<file path="src/rtl/proc_trace_buffer_if.sv">
// Capture, trigger-setup and readout signals of proc_trace_buffer.
// The master side drives samples and control; the slave side is the trace buffer.
interface proc_trace_buffer_if #(
  parameter int WIDTH    = 32,
  parameter int CHANNELS = 4,
  parameter int DEPTH    = 16
) ();
  localparam int AW = $clog2(DEPTH);

  logic [CHANNELS*WIDTH-1:0] ch_data;
  logic                      sample_en;
  logic                      arm;
  logic [WIDTH-1:0]          trig_value;
  logic [WIDTH-1:0]          trig_mask;
  logic [AW-1:0]             rd_addr;
  logic [CHANNELS*WIDTH-1:0] rd_data;
  logic                      armed;
  logic                      triggered;
  logic                      done;
  logic [AW:0]               fill;
  logic [AW-1:0]             trig_index;

  modport master (
    output ch_data, sample_en, arm, trig_value, trig_mask, rd_addr,
    input  rd_data, armed, triggered, done, fill, trig_index
  );

  modport slave (
    input  ch_data, sample_en, arm, trig_value, trig_mask, rd_addr,
    output rd_data, armed, triggered, done, fill, trig_index
  );
endinterface

</file>
<file path="src/rtl/proc_trace_buffer.sv">
// Circular trace buffer for processor datapath buses with a masked-compare trigger
// on channel 0, a programmable post-trigger window and registered random-access readout.
module proc_trace_buffer #(
  parameter int WIDTH        = 32,
  parameter int CHANNELS     = 4,
  parameter int DEPTH        = 16,
  parameter int POST_SAMPLES = 4
) (
  input  logic                 clock,
  input  logic                 reset,
  proc_trace_buffer_if.slave   bus
);
  localparam int AW = $clog2(DEPTH);
  localparam int DW = CHANNELS * WIDTH;

  typedef enum logic [1:0] {IDLE, ARMED, POST, DONE} state_t;

  state_t        state, state_next;
  logic [AW-1:0] wr_ptr;
  logic [AW:0]   fill, fill_inc;
  logic [AW-1:0] post_cnt, post_next;
  logic [AW-1:0] trig_index, trig_idx_next;
  logic [DW-1:0] rd_data;
  logic          wr_en;
  logic          trig_hit;
  logic [AW-1:0] rd_phys;
  logic          rd_valid;

  logic [DW-1:0] mem [DEPTH];

  assign trig_hit = ((bus.ch_data[WIDTH-1:0] ^ bus.trig_value) & bus.trig_mask) == '0;
  assign fill_inc = (fill == (AW+1)'(DEPTH)) ? fill : fill + (AW+1)'(1);

  // Oldest entry sits fill slots behind wr_ptr; a full buffer makes fill[AW-1:0] zero.
  assign rd_phys  = wr_ptr - fill[AW-1:0] + bus.rd_addr;
  assign rd_valid = {1'b0, bus.rd_addr} < fill;

  // NOTE: every output of this block gets a default first, so no path leaves one
  // unassigned and no latch is inferred.
  always_comb begin
    state_next    = state;
    wr_en         = 1'b0;
    post_next     = post_cnt;
    trig_idx_next = trig_index;
    if (bus.arm) begin
      state_next = ARMED;
    end else begin
      unique case (state)
        ARMED: if (bus.sample_en) begin
          wr_en = 1'b1;
          if (trig_hit) begin
            if (POST_SAMPLES == 0) begin
              state_next    = DONE;
              trig_idx_next = fill_inc[AW-1:0] - AW'(1);
            end else begin
              state_next = POST;
              post_next  = AW'(POST_SAMPLES);
            end
          end
        end
        POST: if (bus.sample_en) begin
          wr_en     = 1'b1;
          post_next = post_cnt - AW'(1);
          if (post_cnt == AW'(1)) begin
            state_next    = DONE;
            trig_idx_next = fill_inc[AW-1:0] - AW'(1) - AW'(POST_SAMPLES);
          end
        end
        default: ;
      endcase
    end
  end

  // NOTE: sequential state uses non-blocking assignments so every register samples
  // pre-edge values, which the read path relies on when a write hits the same entry.
  always_ff @(posedge clock) begin
    if (reset) begin
      state      <= IDLE;
      wr_ptr     <= '0;
      fill       <= '0;
      post_cnt   <= '0;
      trig_index <= '0;
      rd_data    <= '0;
    end else begin
      state      <= state_next;
      post_cnt   <= post_next;
      trig_index <= trig_idx_next;
      rd_data    <= rd_valid ? mem[rd_phys] : '0;
      if (bus.arm) begin
        wr_ptr <= '0;
        fill   <= '0;
      end else if (wr_en) begin
        wr_ptr <= wr_ptr + AW'(1);
        fill   <= fill_inc;
      end
    end
  end

  // NOTE: the storage array is deliberately not reset; its contents are only
  // meaningful below fill, which lets it map onto plain RAM.
  always_ff @(posedge clock) begin
    if (wr_en && !reset) mem[wr_ptr] <= bus.ch_data;
  end

  assign bus.rd_data    = rd_data;
  assign bus.armed      = (state == ARMED) || (state == POST);
  assign bus.triggered  = (state == POST)  || (state == DONE);
  assign bus.done       = (state == DONE);
  assign bus.fill       = fill;
  assign bus.trig_index = trig_index;
endmodule

</file>
<file path="src/flat_wrapper.sv">
// flat-port wrapper written by rule: the top's interface ports become plain ports
module proc_trace_buffer_flat 
#(
  parameter int WIDTH        = 32,
  parameter int CHANNELS     = 4,
  parameter int DEPTH        = 16,
  parameter int POST_SAMPLES = 4
)
  (clock, reset, bus_ch_data, bus_sample_en, bus_arm, bus_trig_value, bus_trig_mask, bus_rd_addr, bus_rd_data, bus_armed, bus_triggered, bus_done, bus_fill, bus_trig_index);
  proc_trace_buffer_if #(.WIDTH(WIDTH), .CHANNELS(CHANNELS), .DEPTH(DEPTH)) bus_i ();
  input  logic clock;
  input  logic reset;
  input wire logic [$bits(bus_i.ch_data)-1:0] bus_ch_data;
  input wire logic [$bits(bus_i.sample_en)-1:0] bus_sample_en;
  input wire logic [$bits(bus_i.arm)-1:0] bus_arm;
  input wire logic [$bits(bus_i.trig_value)-1:0] bus_trig_value;
  input wire logic [$bits(bus_i.trig_mask)-1:0] bus_trig_mask;
  input wire logic [$bits(bus_i.rd_addr)-1:0] bus_rd_addr;
  output wire logic [$bits(bus_i.rd_data)-1:0] bus_rd_data;
  output wire logic [$bits(bus_i.armed)-1:0] bus_armed;
  output wire logic [$bits(bus_i.triggered)-1:0] bus_triggered;
  output wire logic [$bits(bus_i.done)-1:0] bus_done;
  output wire logic [$bits(bus_i.fill)-1:0] bus_fill;
  output wire logic [$bits(bus_i.trig_index)-1:0] bus_trig_index;
  assign bus_i.ch_data = bus_ch_data;
  assign bus_i.sample_en = bus_sample_en;
  assign bus_i.arm = bus_arm;
  assign bus_i.trig_value = bus_trig_value;
  assign bus_i.trig_mask = bus_trig_mask;
  assign bus_i.rd_addr = bus_rd_addr;
  assign bus_rd_data = bus_i.rd_data;
  assign bus_armed = bus_i.armed;
  assign bus_triggered = bus_i.triggered;
  assign bus_done = bus_i.done;
  assign bus_fill = bus_i.fill;
  assign bus_trig_index = bus_i.trig_index;
  proc_trace_buffer #(.WIDTH(WIDTH), .CHANNELS(CHANNELS), .DEPTH(DEPTH), .POST_SAMPLES(POST_SAMPLES)) u_core (.clock(clock), .reset(reset), .bus(bus_i));
endmodule
</file>
<file path="config.mk">
export PLATFORM = ihp-sg13g2
export DESIGN_NAME = proc_trace_buffer_flat
export DESIGN_NICKNAME = d
export VERILOG_FILES = /design/src/rtl/proc_trace_buffer_if.sv /design/src/rtl/proc_trace_buffer.sv /design/src/flat_wrapper.sv
export SDC_FILE = /design/constraint.sdc
export NUM_CORES = 2
export LEC_CHECK = 0
export ABC_AREA = 1
export BUFFER_PORTS_ARGS = -buffer_cell sg13g2_buf_2
export CAP_MARGIN = 20
export CORE_ASPECT_RATIO = 0.7
export CORE_MARGIN = 20
export CORE_UTILIZATION = 62
export CTS_CLUSTER_DIAMETER = 100
export DETAILED_ROUTE_END_ITERATION = 12
export PLACE_DENSITY = 0.9
export SLEW_MARGIN = 30
export SYNTH_ARGS = -nofsm -noshare
export SYNTH_HDL_FRONTEND = slang
export SYNTH_SLANG_ARGS = --single-unit
</file>
<file path="constraint.sdc">
create_clock -name clock -period 1.8 [get_ports clock]
set_input_delay 0.09 -clock clock [delete_from_list [all_inputs] [get_ports clock]]
set_output_delay 0.09 -clock clock [all_outputs]
set_load 0.005 [all_outputs]
</file>
* Yosys cells after proc, flatten, opt, wreduce, memory -nomap -nowiden
Memory sizes are Yosys's and may differ from the RTL's. A register that Yosys moved wholly into a read port is not among the register bits. Index checks and enable logic that the tools add are counted.
Word-level totals: RAM bits 2048, memories 1, register bits 19
Memories:
- u_core.mem | depth 16, bits a word 128, rd ports 1, clocked after memory_dff 1, write ports 1, line proc_trace_buffer.sv:29 | logic [DW-1:0] mem [DEPTH];
Operators by class: bitwise logic cells 5, mux-type cells 16, magnitude comparators 1, equal/unequal tests 13, add/sub/neg operators 7, reductions and logical operators 15
Operators by type and width (count):
- AND 32 bit | 1
- logical NOT 32 bit | 1
- XOR 32 bit | 1
- 2-to-1 mux 4 bit | 4
- AND reduction 5 bit | 3
- 2-to-1 mux 2 bit | 4
- one-hot mux 4 bit (2 select lines) | 1
- subtractor 4 x 1 -> 4 bit (second input constant) | 2
- 2-to-1 mux 1 bit | 6
- != test 3 x 2 -> 1 bit (second input constant) | 2
- != test 3 bit (second input constant) | 2
- OR reduction 2 bit | 3
- adder 5 x 1 -> 5 bit (second input constant) | 1
- equality test 5 bit (second input constant) | 1
- less-than comparator 4 x 5 -> 1 bit | 1
- adder 4 x 1 -> 4 bit (second input constant) | 1
- adder 4 bit | 1
- equality test 2 bit (second input constant) | 2
- equality test 4 x 1 -> 1 bit (second input constant) | 1
- != test 2 x 1 -> 1 bit (second input constant) | 2
- != test 2 bit (second input constant) | 2
- one-hot mux 2 bit (2 select lines) | 1
- AND reduction 4 bit | 1
- subtractor 4 x 3 -> 4 bit (second input constant) | 1
- 9 further kinds | 12

* Longest topological paths before layout
depth after elaboration 7, gate-level depth with buffers 21, mapped depth without buffers 15

* Least setup slack after synthesis
OpenSTA, ideal clock, no wires.
path kind flip-flop to flip-flop, start point register u_core.fill[2] (netlist: u_core.bus.fill[2]), end point register u_core.rd_data[17] (netlist: u_core.bus.rd_data[17]) (read register of u_core.mem), library setup time 0.118 ns, arrival 1.393 ns, setup slack 0.289 ns, required time 1.682 ns, stages on the path, launching flop included 16, buffers on the path 4, path through dfrbpq_1 > buf_16 > inv_16 > nand2_2 > inv_4 > nor2_2 > xnor2_1 > xnor2_1 > xor2_1 > buf_8 > inv_16 > buf_16 > buf_4 > nand2_2 > nand3_1 > nor2b_2
On the way: longest elaborated chain between the ends 3, elaborated cells between the ends (all ways) 5, classes of those cells add/sub (2); order compare (1); bitwise (1); reduce/logical (1)
RTL lines:
- from (decl) | line proc_trace_buffer.sv:20 | logic [AW:0] fill, fill_inc;
- from (signal assigned) | line proc_trace_buffer.sv:94 | fill <= fill_inc;
- branches (longest 3 deep; another with subtractor 4 bit)
- to (decl) | line proc_trace_buffer.sv:23 | logic [DW-1:0] rd_data;
Several ways; the timed one is not identified. A chain may end at the register's enable or synchronous reset.

* Final worst setup path
start point register u_core.wr_ptr[0], end point register u_core.rd_data[34] (netlist: u_core.bus.rd_data[34]) (read register of u_core.mem)
On the way: longest elaborated chain between the ends 2
RTL lines:
- from (decl) | line proc_trace_buffer.sv:19 | logic [AW-1:0] wr_ptr;
- from (signal assigned) | line proc_trace_buffer.sv:93 | wr_ptr <= wr_ptr + AW'(1);
- subtractor 4 bit | line proc_trace_buffer.sv:35 | assign rd_phys = wr_ptr - fill[AW-1:0] + bus.rd_addr;
- adder 4 bit | line proc_trace_buffer.sv:35
Every way passes these cells.

==> impl_summary.log <==
INFO  metric number_of_cell_rows = around 130
INFO  metric nets = 17300
INFO  metric routed-wl-metal3 = 227 mm
INFO  metric metal4_wirelength = 82.6 mm
INFO  metric clk_transition_reported_paths = about 0.03 ns
INFO  metric estimated_wirelength_of_the_detail_placed_design = 339 mm
INFO  metric clock_path_buffers = 4
INFO  metric r2r_depth = 15
INFO  metric post-synth-top-area-fraction = 51.5%
INFO  metric fin_cells = 17200
INFO  metric power_density = between 400 and 500 nW/um^2
INFO  metric cap_viol_max_count = 0
INFO  metric cts_inserted_buffers = 356
INFO  metric synth_ff_type = dfrbpq_1
INFO  metric initial_antenna_violation_count = 2
INFO  metric run_status = finished with violations
INFO  metric ir_worst_vdd = about 37 mV
INFO  metric worst_r2r_setup_slack = -0.25 ns
INFO  metric max_slew.worst_pin.slew = 0.400 ns
INFO  metric placedCellCount = 16600
INFO  metric antenna_cells = 0
INFO  metric dieWidth = about 730 um
INFO  metric timing.final.hold_violations = 0
INFO  metric grt_first_pass_wirelength = 750 mm
INFO  metric worst_hold_startpoint = bus_ch_data[29]
INFO  metric grt_setup_unrepaired = yes
INFO  metric fanout_violations = 1
INFO  metric postLayoutCoreUtil = 76.8%
INFO  metric worstPathMaxFanout = 8
INFO  metric timing.rr.end = u_core.bus.rd_data[34]$_SDFF_PP0_
INFO  metric rr_startpoint = u_core.wr_ptr[0]$_SDFFE_PP0P_
INFO  metric crit_type = flip-flop to flip-flop
INFO  metric grt_use_total = 16.0%
INFO  metric grt_pass1_vias = 100000
INFO  metric avgViaCountPerCell = 6.55
INFO  metric postSynthCellCount = between 10000 and 15000
INFO  metric timing.critical_path.arrival = ~2.4 ns
INFO  metric synth_area = ~210000 um^2
INFO  metric synth_cell_types = 30
INFO  metric timing.final.crit_period = 2.05 ns
INFO  metric timing.critical_path.to_type = flip-flop
INFO  metric critical_path.startpoint_type = flip-flop
INFO  metric place_congestion = 0.487
INFO  metric post_dp_cell_area = 228000 um^2
INFO  metric design.die.area = 386000 um^2
INFO  metric min_period_over_period = 114%
INFO  metric post_route_skew = 0.0235 ns
INFO  metric post_drt_wl_per_cell = 33.3 um
INFO  metric route.vias.total = 112000
INFO  metric syn_area_per_cell = 15.9 um^2
INFO  metric chipHeight = roughly 530 um
INFO  metric tritoncts_num_sinks = 2195
INFO  metric route.detailed.drc = 0
INFO  metric tritoncts = done
INFO  metric detailedRoute.firstIterationViolations = roughly 11000
INFO  metric yosys_warnings = 1
INFO  metric synth_seq_cells = roughly 2200
INFO  metric final_design_area_no_fill = 256000 um^2
INFO  metric area_delta_synth_final = 22.4%
INFO  metric power_leakage = 7240 nW
INFO  metric drive_above_1_share = approximately 15%
INFO  metric final_critical_path_setup_slack = -0.245 ns
INFO  metric min-delay-path-class = input port to flip-flop
INFO  metric synth.area.top_cells = dfrbpq_1, nand2_1, o21ai_1
INFO  metric drt-pass1-iter-count = 5
INFO  metric sequentialPowerShare = 53.7%
INFO  metric hold-path-endpoint = u_core.mem[11][29]$_DFFE_PP_
INFO  metric topRoutingLayerUsed = Metal5
INFO  metric hold_depth = 4
INFO  metric wl_metal2 = approximately 260 mm
INFO  metric data_required_critical_path = 2.12 ns
INFO  metric dp_worst_setup_slack = -0.267 ns
INFO  metric detail_route.wirelength = 572 mm
INFO  metric cts-htree-levels = 6
INFO  metric cts_root_buffer = buf_16
INFO  metric io-pin-count = 340
INFO  metric maximum_number_of_pins_on_one_net_before_global_route_repair = 17
INFO  metric setup-violations-final = between 400 and 500
INFO  metric grt.overflow.total = 0
INFO  metric power.share.switching = 17.8%
INFO  metric max_slew_margin = 84.1%
INFO  metric place.port_buffers = between 300 and 400
INFO  metric placeableCoreArea = 333000 um^2
INFO  metric clock.fmax = 489 MHz
INFO  metric ys_seq_area_share = 51.5%
INFO  metric violations = max-fanout violations, negative setup slack
INFO  metric internal_power = roughly 100 mW
INFO  metric netSwitchingPower = 22.4 mW
INFO  metric detail-route-antenna-nets = 0
INFO  metric clock_power_share = 39.0%
INFO  metric clk-insertion-delay-late = 0.47 ns
INFO  metric power_frac_comb = between 7 and 8%
INFO  metric maxSlewViolCount = 0
INFO  metric floorplan.tapcells = 0
INFO  metric yosysTopAreaCell = dfrbpq_1
INFO  metric initial_util = a little over three fifths
-- through the flow --
stage	total power, mW	TNS (ns)	hold slack, ns
after floorplan	73.4	0	0.230
after global placement	74.4	-0.913	0.274
after detailed placement	74.6	-16.47	0.279
after CTS	123	-0.0589	0.0229
after global routing	127	-57.53	0.0666
final	126	-16.82	0.155
-- cell families (layout without fill, tap and decap cells) --
family	count (synthesis)	count (layout)	share of synthesized area, %
simple gates	5789	5789	22.5
compound gates	3135	3135	13.6
flops	2195	2195	51.5
buf+inv	1960	3831	12.3
xor+xnor	22	22	0.153
other cells	1	2195	0.00347
-- layout by cell type, fill, tap and decap left out --
| cell type | synthesis | layout |
|---|---|---|
| nand3b_1 | 1 | 1 |
| a21oi_1 | 414 | 373 |
| and2_1 | 1 | 1 |
| inv_4 | 2 | 2 |
| dfrbpq_1 | 2195 | 2189 |
| nor2_1 | 34 | 33 |
| nand2b_2 | 228 | 232 |
| nand2_1 | 3994 | 3746 |
| xnor2_1 | 13 | 13 |
| tiehi | 1 | 2195 |
| nand2b_1 | 162 | 158 |
| buf_8 | 443 | 335 |
| nor2b_1 | 473 | 450 |
| dlygate4sd3_1 | 0 | 130 |
| nand4_1 | 1 | 1 |
| xor2_1 | 9 | 9 |
| a21oi_2 | 2 | 43 |
| inv_2 | 8 | 11 |
| nand3_1 | 666 | 666 |
| nor2b_2 | 40 | 63 |
| nand2_2 | 158 | 406 |
| inv_1 | 797 | 797 |
| buf_2 | 83 | 760 |
| buf_1 | 155 | 1026 |
| o21ai_1 | 2719 | 2719 |
| buf_16 | 67 | 499 |
| dfrbpq_2 | 0 | 6 |
| buf_4 | 403 | 269 |
| nor3_1 | 21 | 21 |
| inv_16 | 2 | 2 |
| nor4_2 | 1 | 1 |
| nor2_2 | 9 | 10 |
-- power by group through the flow --
stage / clock network, mW / logic (mW) / registers [mW]
after floorplan: 0 / 5.53 / 67.9
after global placement: 0 / 6.44 / 68.0
after detailed placement: 0 / 6.63 / 68.0
after CTS: 48.2 / 7.19 / 67.5
after global routing: 50.3 / 9.60 / 67.5
final: 49.1 / 9.11 / 67.5
-- routing by layer --
metal	global-route usage (%)	vias to the layer above
Metal5	0.0382	-
Metal4	2.16	280
Metal3	24.7	10200
Metal2	38.5	52300
Metal1	-	49700
-- worst max-delay path, stage by stage, from the launching register on --
cell	delay [ns]
dfrbpq_2	0.22
xor2_1	0.20
xnor2_1	0.12
buf_4	0.12
buf_16	0.09
buf_8	0.11
buf_8	0.10
buf_4	0.10
buf_1	0.12
o21ai_1	0.13
nand3_1	0.13
nand2_1	0.09
nand2_1	0.10
nand3_1	0.08
nand2_2	0.07
nor2b_1	0.11
-- layout make-up --
| type | instances | area, um^2 |
|---|---|---|
| Clock buffer | 401 | 18200 |
| Sequential cell | 2195 | 108000 |
| Clock inverter | 3 | 20.0 |
| Inverter | 809 | 4490 |
| Tie cell | 2195 | 15900 |
| Multi-Input combinational cell | 8946 | 76900 |
| Fill cell | 11300 | 77200 |
| Timing Repair Buffer | 2618 | 32700 |
-- repair_timing --
item / CTS / global route
setup buffers: 21 / 61
pin swaps: 26 / 309
endpoints found under the setup margin: 407 / 1422
endpoints found under the hold margin: 1027 / 0
gates resized for setup: 165 / 1031
hold buffers: 131 / 0
-- Yosys cell counts, types with 83 or more instances --
master and n:
nand2b_2 228, nor2b_1 473, nand3_1 666, buf_4 403
buf_1 155, buf_2 83, inv_1 797, dfrbpq_1 2195
nand2b_1 162, a21oi_1 414, nand2_2 158, buf_8 443
nand2_1 3994, o21ai_1 2719
-- flip-flops by register name, indices dropped and copies added, names as in the netlist --
name and flops:
u_core.wr_ptr 4, u_core.post_cnt 4, u_core.mem 2048, u_core.bus.rd_data 128, u_core.state 2, u_core.bus.fill 5
u_core.bus.trig_index 4
-- how the worst max path moves through the flow --
stage | from | to | slack (ns) | cells after the start
2_1_floorplan | u_core.bus.fill[2]$_SDFFE_PP0P_ | u_core.bus.rd_data[17]$_SDFF_PP0_ | 0.29 | 15
3_3_place_gp | u_core.bus.fill[2]$_SDFFE_PP0P_ | u_core.bus.rd_data[66]$_SDFF_PP0_ | -0.06 | 15
3_5_place_dp | u_core.state[1]$_SDFFE_PP0P_ | u_core.mem[1][79]$_DFFE_PP_ | -0.27 | 14
4_1_cts | u_core.bus.fill[0]$_SDFFE_PP0P_ | u_core.bus.rd_data[121]$_SDFF_PP0_ | -0.03 | 15
5_1_grt | u_core.wr_ptr[0]$_SDFFE_PP0P_ | u_core.bus.rd_data[53]$_SDFF_PP0_ | -0.32 | 15
6_report | u_core.wr_ptr[0]$_SDFFE_PP0P_ | u_core.bus.rd_data[34]$_SDFF_PP0_ | -0.25 | 15
Power figures use the tool's default switching activity.
